===== config.mk =====
export PLATFORM = asap7
export DESIGN_NAME = updi_frame_tx
export DESIGN_NICKNAME = d
export VERILOG_FILES = /design/src/rtl/updi_frame_tx.sv
export SDC_FILE = /design/constraint.sdc
export NUM_CORES = 1
export LEC_CHECK = 0
export BUFFER_PORTS_ARGS = -buffer_cell BUFx2_ASAP7_75t_R
export CORE_UTILIZATION = 50
export CORNER = TC
export CTS_BUF_LIST = BUFx8_ASAP7_75t_R
export DETAILED_ROUTE_END_ITERATION = 7
export PLACE_DENSITY = 0.71
export RECOVER_POWER = 100
export SKIP_CTS_REPAIR_TIMING = 1
export SLEW_MARGIN = 20
export SYNTH_ARGS = -nofsm -noshare
export SYNTH_HDL_FRONTEND = slang
export SYNTH_SLANG_ARGS = --single-unit

===== constraint.sdc =====
# times in ps, capacitances in fF
create_clock -name i_clk -period 730 [get_ports i_clk]
set_input_delay 146 -clock i_clk [delete_from_list [all_inputs] [get_ports i_clk]]
set_output_delay 146 -clock i_clk [all_outputs]
set_load 0.5 [all_outputs]

===== src/rtl/updi_frame_tx.sv =====
// updi_frame_tx: one-entry buffered serializer that shifts 12-bit UART frames onto the UPDI line.
// Optional BREAK generation is built only when UPDI_TX_BREAK_EN is defined.
module updi_frame_tx #(
    parameter int unsigned GUARD_BITS = 1,
    parameter int unsigned BREAK_BITS = 24
) (
    input  logic        i_clk,
    input  logic        i_rst,
    input  logic [15:0] i_baud_div,
    input  logic [11:0] i_frame,
    input  logic        i_valid,
    output logic        o_ready,
    input  logic        i_break,
    output logic        o_tx,
    output logic        o_tx_oe,
    output logic        o_busy,
    output logic        o_frame_done,
    output logic        o_break_done
);

`ifdef UPDI_TX_BREAK_EN
    typedef enum logic [1:0] {S_IDLE, S_SHIFT, S_GUARD, S_BREAK} state_t;
    localparam logic [4:0] BREAK_LAST = 5'(BREAK_BITS);
`else
    typedef enum logic [1:0] {S_IDLE, S_SHIFT, S_GUARD} state_t;
`endif

    localparam logic [4:0] FRAME_LAST = 5'd11;
    localparam logic [4:0] GUARD_LAST = (GUARD_BITS == 0) ? 5'd0 : 5'(GUARD_BITS - 1);

    state_t      state_q, state_d;
    logic [11:0] buf_q, buf_d;
    logic [11:0] shreg_q, shreg_d;
    logic        buf_full_q, buf_full_d;
    logic [15:0] baud_q, baud_d;
    logic [15:0] div_q, div_d;
    logic [4:0]  bit_q, bit_d;
    logic        frame_done_q, frame_done_d;
    logic        accept;
    logic        bit_end;
    logic        unload;
    logic        go_next;

`ifdef UPDI_TX_BREAK_EN
    logic brk_pend_q, brk_pend_d;
    logic brk_hold_q, brk_hold_d;
    logic break_done_q, break_done_d;
    logic brk_go;
`endif

    // Reorders the frame so the shift register always sends its MSB: start, data LSB first, parity, stops.
    function automatic logic [11:0] serialize(input logic [11:0] f);
        return {f[11], f[3], f[4], f[5], f[6], f[7], f[8], f[9], f[10], f[2], f[1], f[0]};
    endfunction

    assign accept  = i_valid && o_ready;
    assign bit_end = (baud_q == 16'd0);

`ifdef UPDI_TX_BREAK_EN
    // A BREAK requested together with an accepted frame waits until that frame has been unloaded.
    assign brk_go  = brk_pend_q && !brk_hold_q;
    assign o_ready = !buf_full_q && !brk_pend_q;
`else
    assign o_ready = !buf_full_q;
    logic unused_ok;
    assign unused_ok = i_break | (BREAK_BITS == 0);
`endif

    always_comb begin
        state_d      = state_q;
        shreg_d      = shreg_q;
        baud_d       = baud_q;
        div_d        = div_q;
        bit_d        = bit_q;
        frame_done_d = 1'b0;
        go_next      = 1'b0;
        unload       = 1'b0;
`ifdef UPDI_TX_BREAK_EN
        brk_pend_d   = brk_pend_q;
        brk_hold_d   = brk_hold_q;
        break_done_d = 1'b0;
`endif
        case (state_q)
            S_IDLE: go_next = 1'b1;
            S_SHIFT: begin
                if (!bit_end) begin
                    baud_d = baud_q - 16'd1;
                end else if (bit_q == FRAME_LAST) begin
                    frame_done_d = 1'b1;
                    if (GUARD_BITS == 0) begin
                        go_next = 1'b1;
                    end else begin
                        state_d = S_GUARD;
                        bit_d   = 5'd0;
                        baud_d  = div_q;
                    end
                end else begin
                    shreg_d = {shreg_q[10:0], 1'b1};
                    bit_d   = bit_q + 5'd1;
                    baud_d  = div_q;
                end
            end
            S_GUARD: begin
                if (!bit_end) begin
                    baud_d = baud_q - 16'd1;
                end else if (bit_q == GUARD_LAST) begin
                    go_next = 1'b1;
                end else begin
                    bit_d  = bit_q + 5'd1;
                    baud_d = div_q;
                end
            end
`ifdef UPDI_TX_BREAK_EN
            S_BREAK: begin
                if (!bit_end) begin
                    baud_d = baud_q - 16'd1;
                end else if (bit_q == BREAK_LAST) begin
                    break_done_d = 1'b1;
                    brk_pend_d   = 1'b0;
                    state_d      = S_IDLE;
                end else begin
                    bit_d  = bit_q + 5'd1;
                    baud_d = div_q;
                end
            end
`endif
            default: state_d = S_IDLE;
        endcase

        // Shared decision point for IDLE and the end of a frame/guard: BREAK, then buffer, then idle.
        if (go_next) begin
`ifdef UPDI_TX_BREAK_EN
            if (brk_go) begin
                state_d = S_BREAK;
                baud_d  = i_baud_div;
                div_d   = i_baud_div;
                bit_d   = 5'd0;
            end else
`endif
            if (buf_full_q) begin
                state_d = S_SHIFT;
                shreg_d = serialize(buf_q);
                baud_d  = i_baud_div;
                div_d   = i_baud_div;
                bit_d   = 5'd0;
                unload  = 1'b1;
            end else begin
                state_d = S_IDLE;
            end
        end

`ifdef UPDI_TX_BREAK_EN
        if (unload) brk_hold_d = 1'b0;
        if (i_break && !brk_pend_q) begin
            brk_pend_d = 1'b1;
            brk_hold_d = accept;
        end
`endif

        buf_full_d = accept || (buf_full_q && !unload);
        buf_d      = accept ? i_frame : buf_q;
    end

    always_ff @(posedge i_clk or posedge i_rst) begin
        if (i_rst) begin
            state_q      <= S_IDLE;
            buf_q        <= 12'h000;
            shreg_q      <= 12'hFFF;
            buf_full_q   <= 1'b0;
            baud_q       <= 16'd0;
            div_q        <= 16'd0;
            bit_q        <= 5'd0;
            frame_done_q <= 1'b0;
        end else begin
            state_q      <= state_d;
            buf_q        <= buf_d;
            shreg_q      <= shreg_d;
            buf_full_q   <= buf_full_d;
            baud_q       <= baud_d;
            div_q        <= div_d;
            bit_q        <= bit_d;
            frame_done_q <= frame_done_d;
        end
    end

`ifdef UPDI_TX_BREAK_EN
    always_ff @(posedge i_clk or posedge i_rst) begin
        if (i_rst) begin
            brk_pend_q   <= 1'b0;
            brk_hold_q   <= 1'b0;
            break_done_q <= 1'b0;
        end else begin
            brk_pend_q   <= brk_pend_d;
            brk_hold_q   <= brk_hold_d;
            break_done_q <= break_done_d;
        end
    end
    assign o_break_done = break_done_q;
`else
    assign o_break_done = 1'b0;
`endif

    // Line stays high whenever nothing is being driven low; the pad is released only in IDLE.
    always_comb begin
        o_tx    = 1'b1;
        o_tx_oe = 1'b1;
        case (state_q)
            S_IDLE:  o_tx_oe = 1'b0;
            S_SHIFT: o_tx = shreg_q[11];
`ifdef UPDI_TX_BREAK_EN
            S_BREAK: o_tx = (bit_q == BREAK_LAST);
`endif
            default: o_tx = 1'b1;
        endcase
    end

    assign o_busy       = (state_q != S_IDLE) || buf_full_q;
    assign o_frame_done = frame_done_q;

endmodule


==> out/metrics.cfg, run 1 <==
[clock_network]
clock-root-buffer=BUFx8
cts.sinks=65
h-tree-depth=3
tritoncts=built
numCtsBuffers=9
path_clk_slew_ps=16
insertion_delay_ps=53
cts_buffer_depth=2

[power]
p_leak_nw=40.6
finalPower_uw=449
vdd_drop_max_mv=2.24
p_per_area_nw_per_um2=7260

[finish]
multi_input_area_sq_um=25.4
layout-drive-gt1-share_pct=30.9
n_fill_cell=577
diodes=0
ff_latch_area_sq_um=24.6
fin_nets=474
syn2layout_area_growth_pct=14.6

[die]
io_pins=38
rows=38
die_h_microns=12.4
start_util_pct=51.0
core_area_sq_um=106
fp.dieW_microns=12.4
die-area_sq_um=153

[route]
totalWireLength_microns=942
m3_length_microns=438
wl_m2_microns=387
drt_first_iter_violations=103
detail_route.wl_per_cell_microns=1.80
wl_m4_microns=91
postRouteAntennaNets=0
drc=0
firstDrtPassIters=4
viasPerCell=6.89
num_vias=3605

[setup_path]
r2r_cells=4
cp-end-kind=flop
crit_end=baud_q[13]$_DFF_PP0_
cp.arrival_ps=536
crit_type=reg2reg
critical_path.max_stage_delay_ps=188
timing.rr.start=bit_q[2]$_DFF_PP0_
crit_start=bit_q[2]$_DFF_PP0_
r2r-end=baud_q[13]$_DFF_PP0_
r2r_setup_slack_ps=228
crit_path_top_delay_cell=AO21x1
worstPathRequired_ps=764
critPathLaunchType=flop
crit_fanout=52
path_cells=AND5x1 -> AND4x1 -> AO21x1 -> OA31x2

[timing]
min_period_ps=502
min_period_over_period_pct=68.8
final-max-slew-violation-count=96
slew_headroom_pct=-30.9
hold_viol=0
finalSetupTns_ps=0
setup_viol=0
setup_slack_ps=228
rsz0062_at_grt=false
worst_pin_slew_ps=419
fin_hold_ws_ps=57.6
worst_clock_skew_ps=3.18
max_freq_mhz=1990

[synth]
synthCells=350
yosys.area_share.simple_pct=19.9
yosysTopAreaCellShare_pct=45.7
synth.area.top_cells=DFFASRHQNx1 46%, OA21x2 6.1%, NAND2x1 4.4%, AOI211x1 4.2%, AO21x1 3.4%
synth.avg_cell_area_sq_um=0.154
synthAdderAreaFrac_pct=0
yosysWarnings=1
yosysMostFrequentCell=DFFASRHQNx1
synth-seq-area-share_pct=45.7
synth_largest_area_cell=DFFASRHQNx1
synth-xor-area-share_pct=2.40
synth_compound_area_share_pct=25.4
syn-cell-area_sq_um=54.0
ys_ff_latch=65
async_flop_share_pct=100
synth_ff_type=DFFASRHQNx1
synthDistinctLibCells=40
synth_commonest_cells=65 x DFFASRHQNx1, 38 x INVx1, 32 x OA21x2
synth_comb_area_leader=compound AO/OA/AOI/OAI gates

[placed_design]
place_congestion=0.543
port_buffers=35
dp_slack_ps=346
dp_hpwl_microns=667

[global_routing]
use_m3_pct=14.4
m2_usage_pct=20.1
first_global_vias=3340
grt_pass1_wl_mm=1.57
grt_util_m4_pct=2.37
busiest_layer=M2
grt_overflow_total=0
grt_max_degree=53
grt_usage_pct=7.91

[hold_path]
worst_hold_path_type=reg2reg

[run_status]
violations=slew limit
status=finished, violations left

[job]
max_cap_violations=0

==> critical path, delay by kind of cell, from the launching register on <==
kind	cells	cell delay, ps
flip-flops	1	78
AND/OR/NAND/NOR	2	109
AO/OA/AOI/OAI	2	280
==> cells by family after synthesis <==
group                     count (synthesis)
buffers and inverters                    59
DFF                                      65
other                                     2
and+or+nand+nor                         108
AOI/OAI and AO/OA                       108
xor gates and xnor gates                  8
==> sequential cells by signal, summed over array words and instances, names as in the netlist <==
register,cells
shreg_q,12
bit_q,5
buf_q,12
o_frame_done,1
state_q,2
div_q,16
baud_q,16
buf_full_q,1
==> per-stage QoR <==
| step | instance area [sq um] | instances | utilization, % |
|---|---|---|---|
| final | 61.8 | 523 | 58.4 |
| after global routing | 61.8 | 523 | 58.4 |
| after CTS | 62.3 | 523 | 58.9 |
| after detailed placement | 60.1 | 507 | 56.8 |
| after global placement | 59.8 | 505 | 56.5 |
| after floorplan | 56.8 | 414 | - |
==> cells in the final DEF (no fill, tap or decap), drive strengths merged, types with 3 or more instances in the layout <==
cell type  instances
NAND3              3
AND2              11
OA21              32
AND3              15
AND4              11
AND5              13
DFFASRHQN         65
AO221              8
INV               44
AO32               3
OA31               6
OAI22              3
NAND2             28
OR2               16
OR4                3
TIEHI             65
AOI211            13
OR3                3
NOR2               4
BUF               48
OA22               3
AO222              3
AOI21             12
AO21              21
XNOR2              7
==> cell type report <==
type	count	share of cell area (%)
Inverter	38	2.69
Clock inverter	6	0.825
Multi-Input combinational cell	224	41.1
Timing Repair Buffer	38	4.48
Tie cell	66	4.67
Clock buffer	10	2.83
Sequential cell	65	39.9
Tap cell	76	3.58
==> layer usage <==
| layer | vias up | part of all wire (%) |
|---|---|---|
| M7 | - | 0 |
| M2 | 2018 | 41 |
| M6 | 0 | 0 |
| M1 | 1368 | - |
| M5 | 0 | 2.8 |
| M4 | 30 | 9.7 |
| M3 | 189 | 46 |
==> how the worst min path moves through the flow <==
stage / endpoint / slack [ps] / start / cells after the start
6_report: div_q[15]$_DFFE_PP0P_ / 58 / div_q[15]$_DFFE_PP0P_ / 1
3_3_place_gp: div_q[15]$_DFFE_PP0P_ / 58 / div_q[15]$_DFFE_PP0P_ / 1
4_1_cts: div_q[15]$_DFFE_PP0P_ / 58 / div_q[15]$_DFFE_PP0P_ / 1
5_1_grt: div_q[15]$_DFFE_PP0P_ / 59 / div_q[15]$_DFFE_PP0P_ / 1
3_5_place_dp: div_q[15]$_DFFE_PP0P_ / 59 / div_q[15]$_DFFE_PP0P_ / 1
2_1_floorplan: div_q[15]$_DFFE_PP0P_ / 56 / div_q[15]$_DFFE_PP0P_ / 1
==> where the power goes <==
group	internal [mW]	switching, mW	leakage [nW]
Clock	0.0502	0.0430	2.98
Sequential	0.170	0.0353	11.7
Combinational	0.0875	0.0630	25.9
Power figures use the tool's default switching activity.
==> run 2: changes to the inputs <==
==> constraint.sdc (replaced) <==
# times in ps, capacitances in fF
create_clock -name i_clk -period 470 [get_ports i_clk]
set_input_delay 94 -clock i_clk [delete_from_list [all_inputs] [get_ports i_clk]]
set_output_delay 94 -clock i_clk [all_outputs]
set_load 0.5 [all_outputs]
==> run 2 against run 1 <==
  * Combinational power increased by 53%
  * The flow now finishes without violations
  * Via count up 0.92%
  * Setup slack got worse by 170 ps
  * Sequential share of layout area rose by 0.075 points
  * Critical endpoint is now shreg_q[2]$_DFF_PP1_
==> out/metrics.cfg, run 2 (synthesis results as in run 1) <==
[run_status]
status=finished clean

[setup_path]
cp.arrival_ps=456  ; -80 ps
r2r-end=shreg_q[2]$_DFF_PP1_
critPathBufInv=1  ; +1
crit_fanout=27  ; -48%
cp_top_family=compound AO/OA/AOI/OAI gates
r2r_cells=6  ; +2
r2r_setup_slack_ps=62  ; -166 ps
worstPathRequired_ps=518  ; -246 ps
path_cells=AND5x1 -> AND4x1 -> AO21x2 -> BUFx2 -> AOI211x1 -> AO21x1
crit_path_top_delay_cell=BUFx2
timing.rr.start=bit_q[2]$_DFF_PP0_
critPathLaunchType=flop
critical_path.max_stage_delay_ps=80  ; -108 ps
cp-end-kind=flop
crit_type=reg2reg

[route]
num_vias=3638  ; +0.92%
drc=0  ; unchanged
firstDrtPassIters=4  ; unchanged
wl_m4_microns=107  ; +18%
totalWireLength_microns=957  ; +1.6%
viasPerCell=6.97  ; +1.1%
detail_route.wl_per_cell_microns=1.83  ; +1.8%
drt_first_iter_violations=98  ; -4.9%
postRouteAntennaNets=0  ; unchanged
m3_length_microns=446  ; +1.8%
wl_m2_microns=374  ; -3.4%

[hold_path]
worst_hold_path_type=reg2reg
min_to=div_q[15]$_DFFE_PP0P_
min_from=div_q[15]$_DFFE_PP0P_
hold_path_depth=1  ; unchanged

[clock_network]
numCtsBuffers=9  ; unchanged
tritoncts=built
h-tree-depth=3  ; unchanged
cts_buffer_depth=2  ; unchanged
path_clk_slew_ps=15  ; about the same
clock-root-buffer=BUFx8
cts.sinks=65  ; unchanged
insertion_delay_ps=54  ; about the same

[global_routing]
first_global_vias=3453  ; +3.4%
grt_pass1_wl_mm=1.61  ; +2.6%
grt_max_degree=39  ; -26%
grt_usage_pct=8.22  ; +0.30 points
grt_overflow_total=0  ; unchanged

[timing]
hold_viol=0  ; unchanged
max_freq_mhz=2450  ; +23%
setup_viol=0  ; unchanged
setup_slack_ps=61.6  ; -166 ps
fin_hold_ws_ps=57.1  ; -0.517 ps
finalSetupTns_ps=0  ; unchanged
min_period_ps=408  ; -93.9 ps
min_period_over_period_pct=86.9  ; +18 points
worst_clock_skew_ps=3.08  ; -0.0992 ps
rsz0062_at_grt=false
worst_pin_slew_ps=276  ; -143 ps
slew_headroom_pct=13.8  ; +45 points
final-max-slew-violation-count=0  ; -100%

[finish]
diodes=0  ; unchanged
top_regs=baud_q: 16 flops, div_q: 16 flops
fin_nets=474  ; unchanged
fin_util_pct=58.3  ; -0.11 points
final_cell_mix=65 x DFFASRHQNx1, 65 x TIEHIx1, 38 x INVx1, 38 x BUFx2, 32 x OA21x2
layout-drive-gt1-share_pct=30.9  ; +0.069 points
syn2layout_area_growth_pct=14.3

[die]
core_area_sq_um=106  ; unchanged
rows=38  ; unchanged
io_pins=38  ; unchanged
fp.dieW_microns=12.4  ; unchanged
die-area_sq_um=153  ; unchanged
start_util_pct=51.0  ; unchanged
die_h_microns=12.4  ; unchanged

[power]
p_leak_nw=40.4  ; -0.35%
vdd_drop_max_mv=3.79  ; +69%
finalPower_uw=690  ; +54%
p_per_area_nw_per_um2=11200  ; +54%

[placed_design]
place_congestion=0.563  ; +3.6%
port_buffers=35  ; unchanged
dp_slack_ps=103  ; -243 ps
dp_hpwl_microns=668  ; +0.16%

[job]
max_cap_violations=0  ; unchanged

==> run 2: per-stage QoR <==
| stage | instances | instance area (sq um) |
|---|---|---|
| floorplan | 414 | 56.8 |
| global placement | 507 | 60.0 |
| detailed placement | 507 | 60.0 |
| CTS | 522 | 62.1 |
| global route | 522 | 61.7 |
| finish | 522 | 61.7 |
==> run 2: layout make-up <==
cell class              count  area, sq um
fillers                   562         44.1
multi-input cells         224         25.4
flip-flops and latches     65         24.6
tie cells                  66         2.89
repair buffers             38         2.77
well taps                  76         2.22
clock buffers              10         1.75
inverters                  38         1.66
clock inverters             5        0.379
==> run 2: worst max-delay path by stage <==
| stage | from | to | slack [ps] | cells past startpoint |
|---|---|---|---|---|
| finish | bit_q[2]$_DFF_PP0_ | shreg_q[2]$_DFF_PP1_ | 62 | 6 |
| global route | bit_q[2]$_DFF_PP0_ | shreg_q[2]$_DFF_PP1_ | 50 | 6 |
| CTS | state_q[0]$_DFFE_PP0P_ | o_tx | 96 | 4 |
| global placement | bit_q[2]$_DFF_PP0_ | shreg_q[10]$_DFF_PP1_ | 103 | 6 |
| detailed placement | bit_q[2]$_DFF_PP0_ | shreg_q[9]$_DFF_PP1_ | 103 | 6 |
| floorplan | i_rst | shreg_q[0]$_DFF_PP1_ | 108 | 1 |
==> run 2: report_power, final <==
part           internal [mW]  switching [mW]
Sequential             0.264          0.0561
Clock                 0.0760          0.0626
Combinational          0.134          0.0975
==> run 2: per-layer routing <==
layer  vias up  share of wire, %  GRT usage [%]
M1        1367                 -              -
M2        2009                39           19.8
M3         233                47           15.1
M4          29                11           3.13
M5           0               3.0           2.78
M6           0                 0              0
M7           -                 0              0
==> run 3: changes to the inputs <==
==> constraint.sdc (replaced) <==
# times in ps, capacitances in fF
create_clock -name i_clk -period 470 [get_ports i_clk]
set_input_delay 23.5 -clock i_clk [delete_from_list [all_inputs] [get_ports i_clk]]
set_output_delay 23.5 -clock i_clk [all_outputs]
set_load 0.5 [all_outputs]
==> run 3 against run 2 <==
  * Largest cell class unchanged
  * Register-to-register slack gained 4 ps
  * Total power fell by 0.30%
  * Clock power is 4% lower
  * Via count grew 2.0%
  * Count of clock-buffer cells in the layout fell by 1
  * Sequential share of layout area fell by 1.1 points
  * Utilization increased by 1.6 points
  * Flip-flop and latch count did not move
  * The flow now finishes with violations (slew limit)
  * Final area is 2.8% higher
  * Cell count is 5.0% higher
  * Non-clock buffer count up 25
  * Setup slack improved by 4.1 ps
==> out/metrics.cfg, run 3 (synthesis results as in run 1) <==
[clock_network]
clock-root-buffer=BUFx8
numCtsBuffers=9  ; unchanged
insertion_delay_ps=54  ; about the same
path_clk_slew_ps=15  ; about the same
h-tree-depth=3  ; unchanged
tritoncts=built
cts_buffer_depth=2  ; unchanged
cts.sinks=65  ; unchanged

[finish]
fin_nets=499  ; +5.3%
stdcell_area_sq_um=63.4  ; +2.8%
layout-drive-gt1-share_pct=34.5  ; +3.6 points
top_regs=baud_q: 16 flops, div_q: 16 flops
n_fill_cell=575  ; +2.3%
syn2layout_area_growth_pct=17.5
diodes=0  ; unchanged
final_cell_mix=65 x DFFASRHQNx1, 65 x TIEHIx1, 63 x BUFx2
multi_input_area_sq_um=25.4  ; unchanged
ff_latch_area_sq_um=24.6  ; unchanged

[setup_path]
cp_top_family=simple AND/OR/NAND/NOR gates
r2r_setup_slack_ps=66  ; +4 ps
worstPathRequired_ps=506  ; -12 ps
cp.arrival_ps=440  ; -16 ps
r2r-end=baud_q[1]$_DFF_PP0_
critPathLaunchType=flop
r2r_cells=5  ; -1
crit_fanout=14  ; -48%
crit_type=reg2reg
path_cells=XOR2x1 -> AND4x1 -> AND3x1 -> AO32x1 -> OA31x2
timing.rr.start=state_q[0]$_DFFE_PP0P_
crit_path_top_delay_cell=DFFASRHQNx1
critPathBufInv=0  ; -1
critical_path.max_stage_delay_ps=104  ; +24 ps
cp-end-kind=flop

[timing]
slew_headroom_pct=-15.9  ; -30 points
finalSetupTns_ps=0  ; unchanged
worst_clock_skew_ps=3.27  ; +0.183 ps
min_period_over_period_pct=86.0  ; -0.86 points
max_freq_mhz=2470  ; +1.0%
min_period_ps=404  ; -4.05 ps
rsz0062_at_grt=false
final-max-slew-violation-count=41  ; +41
hold_viol=0  ; unchanged
setup_viol=0  ; unchanged
worst_pin_slew_ps=371  ; +95.0 ps

[die]
start_util_pct=51.0  ; unchanged
fp.dieW_microns=12.4  ; unchanged
die-area_sq_um=153  ; unchanged
die_h_microns=12.4  ; unchanged
io_pins=38  ; unchanged
rows=38  ; unchanged
core_area_sq_um=106  ; unchanged

[job]
max_cap_violations=0  ; unchanged

[placed_design]
placed_area_sq_um=60.0  ; +0.15%
dp_hpwl_microns=675  ; +0.99%
place_congestion=0.568  ; +1.0%
port_buffers=35  ; unchanged

[route]
drt_first_iter_violations=85  ; -13%
postRouteAntennaNets=0  ; unchanged
totalWireLength_microns=972  ; +1.6%
firstDrtPassIters=3  ; -1
drc=0  ; unchanged
num_vias=3709  ; +2.0%
viasPerCell=6.77  ; -2.9%
detail_route.wl_per_cell_microns=1.77  ; -3.3%

[power]
vdd_drop_max_mv=4.32  ; +14%
p_leak_nw=42.0  ; +3.8%
p_per_area_nw_per_um2=10800  ; -3.0%
finalPower_uw=688  ; -0.30%

[global_routing]
grt_usage_pct=8.15  ; -0.067 points
grt_overflow_total=0  ; unchanged
grt_pass1_wl_mm=1.61  ; +0.19%
busiest_layer=M2
grt_max_degree=41  ; +5.1%
m2_usage_pct=19.8  ; +0.039 points
grt_util_m4_pct=3.29  ; +0.16 points
first_global_vias=3404  ; -1.4%
use_m3_pct=15.1  ; unchanged

[hold_path]
min_from=i_baud_div[4]
min_to=div_q[4]$_DFFE_PP0P_
worst_hold_path_type=in2reg
hold_path_depth=3  ; +2

[run_status]
violations=slew limit
status=finished, violations left

==> run 3: changes by cell type in the layout (fill, tap and decap cells not counted), sizes merged <==
cell	delta
INV	+2
BUF	+24
==> run 3: metrics by stage <==
stage	instances	utilization [%]	worst slack, ps	hold slack (ps)
floorplan	414	-	173	33.5
global route	548	59.9	49.7	6.89
detailed placement	508	56.7	107	50.7
global placement	508	56.7	109	50.6
CTS	524	58.7	104	-7.84
finish	548	59.9	65.7	8.27
==> run 3: worst max path at each step <==
stage | start | endpoint | slack, ps | depth (start not counted)
after floorplan | bit_q[2]$_DFF_PP0_ | div_q[5]$_DFFE_PP0P_ | 173 | 7
after global placement | bit_q[2]$_DFF_PP0_ | shreg_q[11]$_DFF_PP1_ | 109 | 6
after detailed placement | bit_q[2]$_DFF_PP0_ | shreg_q[3]$_DFF_PP1_ | 107 | 6
after CTS | bit_q[2]$_DFF_PP0_ | shreg_q[3]$_DFF_PP1_ | 104 | 6
after global routing | state_q[0]$_DFFE_PP0P_ | baud_q[1]$_DFF_PP0_ | 50 | 5
final | state_q[0]$_DFFE_PP0P_ | baud_q[1]$_DFF_PP0_ | 66 | 5
==> run 3: worst reg2reg max path: cells and delay by family (launching register included) <==
kind             cells  stage delay [ps]
AND/OR/NAND/NOR      2              154
XOR/XNOR             1               60
AO/OA/AOI/OAI        2               69
flip-flops           1              104
==> run 3: layout make-up <==
cell class                 instances  area share (%)
multi-input combinational        224            40.0
sequential                        65            38.9
timing repair buffer              63            7.24
tie                               66            4.55
tap                               76            3.49
inverter                          38            2.62
clock buffer                       9            2.48
clock inverter                     7           0.713
==> run 3: report_power, final <==
| group | internal (mW) | leakage [nW] | switching (mW) |
|---|---|---|---|
| clock | 0.0694 | 2.58 | 0.0634 |
| combinational | 0.137 | 27.7 | 0.0990 |
| sequential | 0.264 | 11.7 | 0.0555 |
| total | 0.470 | 42.0 | 0.218 |
==> run 3: layer usage <==
layer | wire, microns | up-vias
M3 | 461 | 213
M2 | 382 | 2053
M5 | 28 | 0
M4 | 100 | 25
M7 | 0 | -
M1 | - | 1418
M6 | 0 | 0
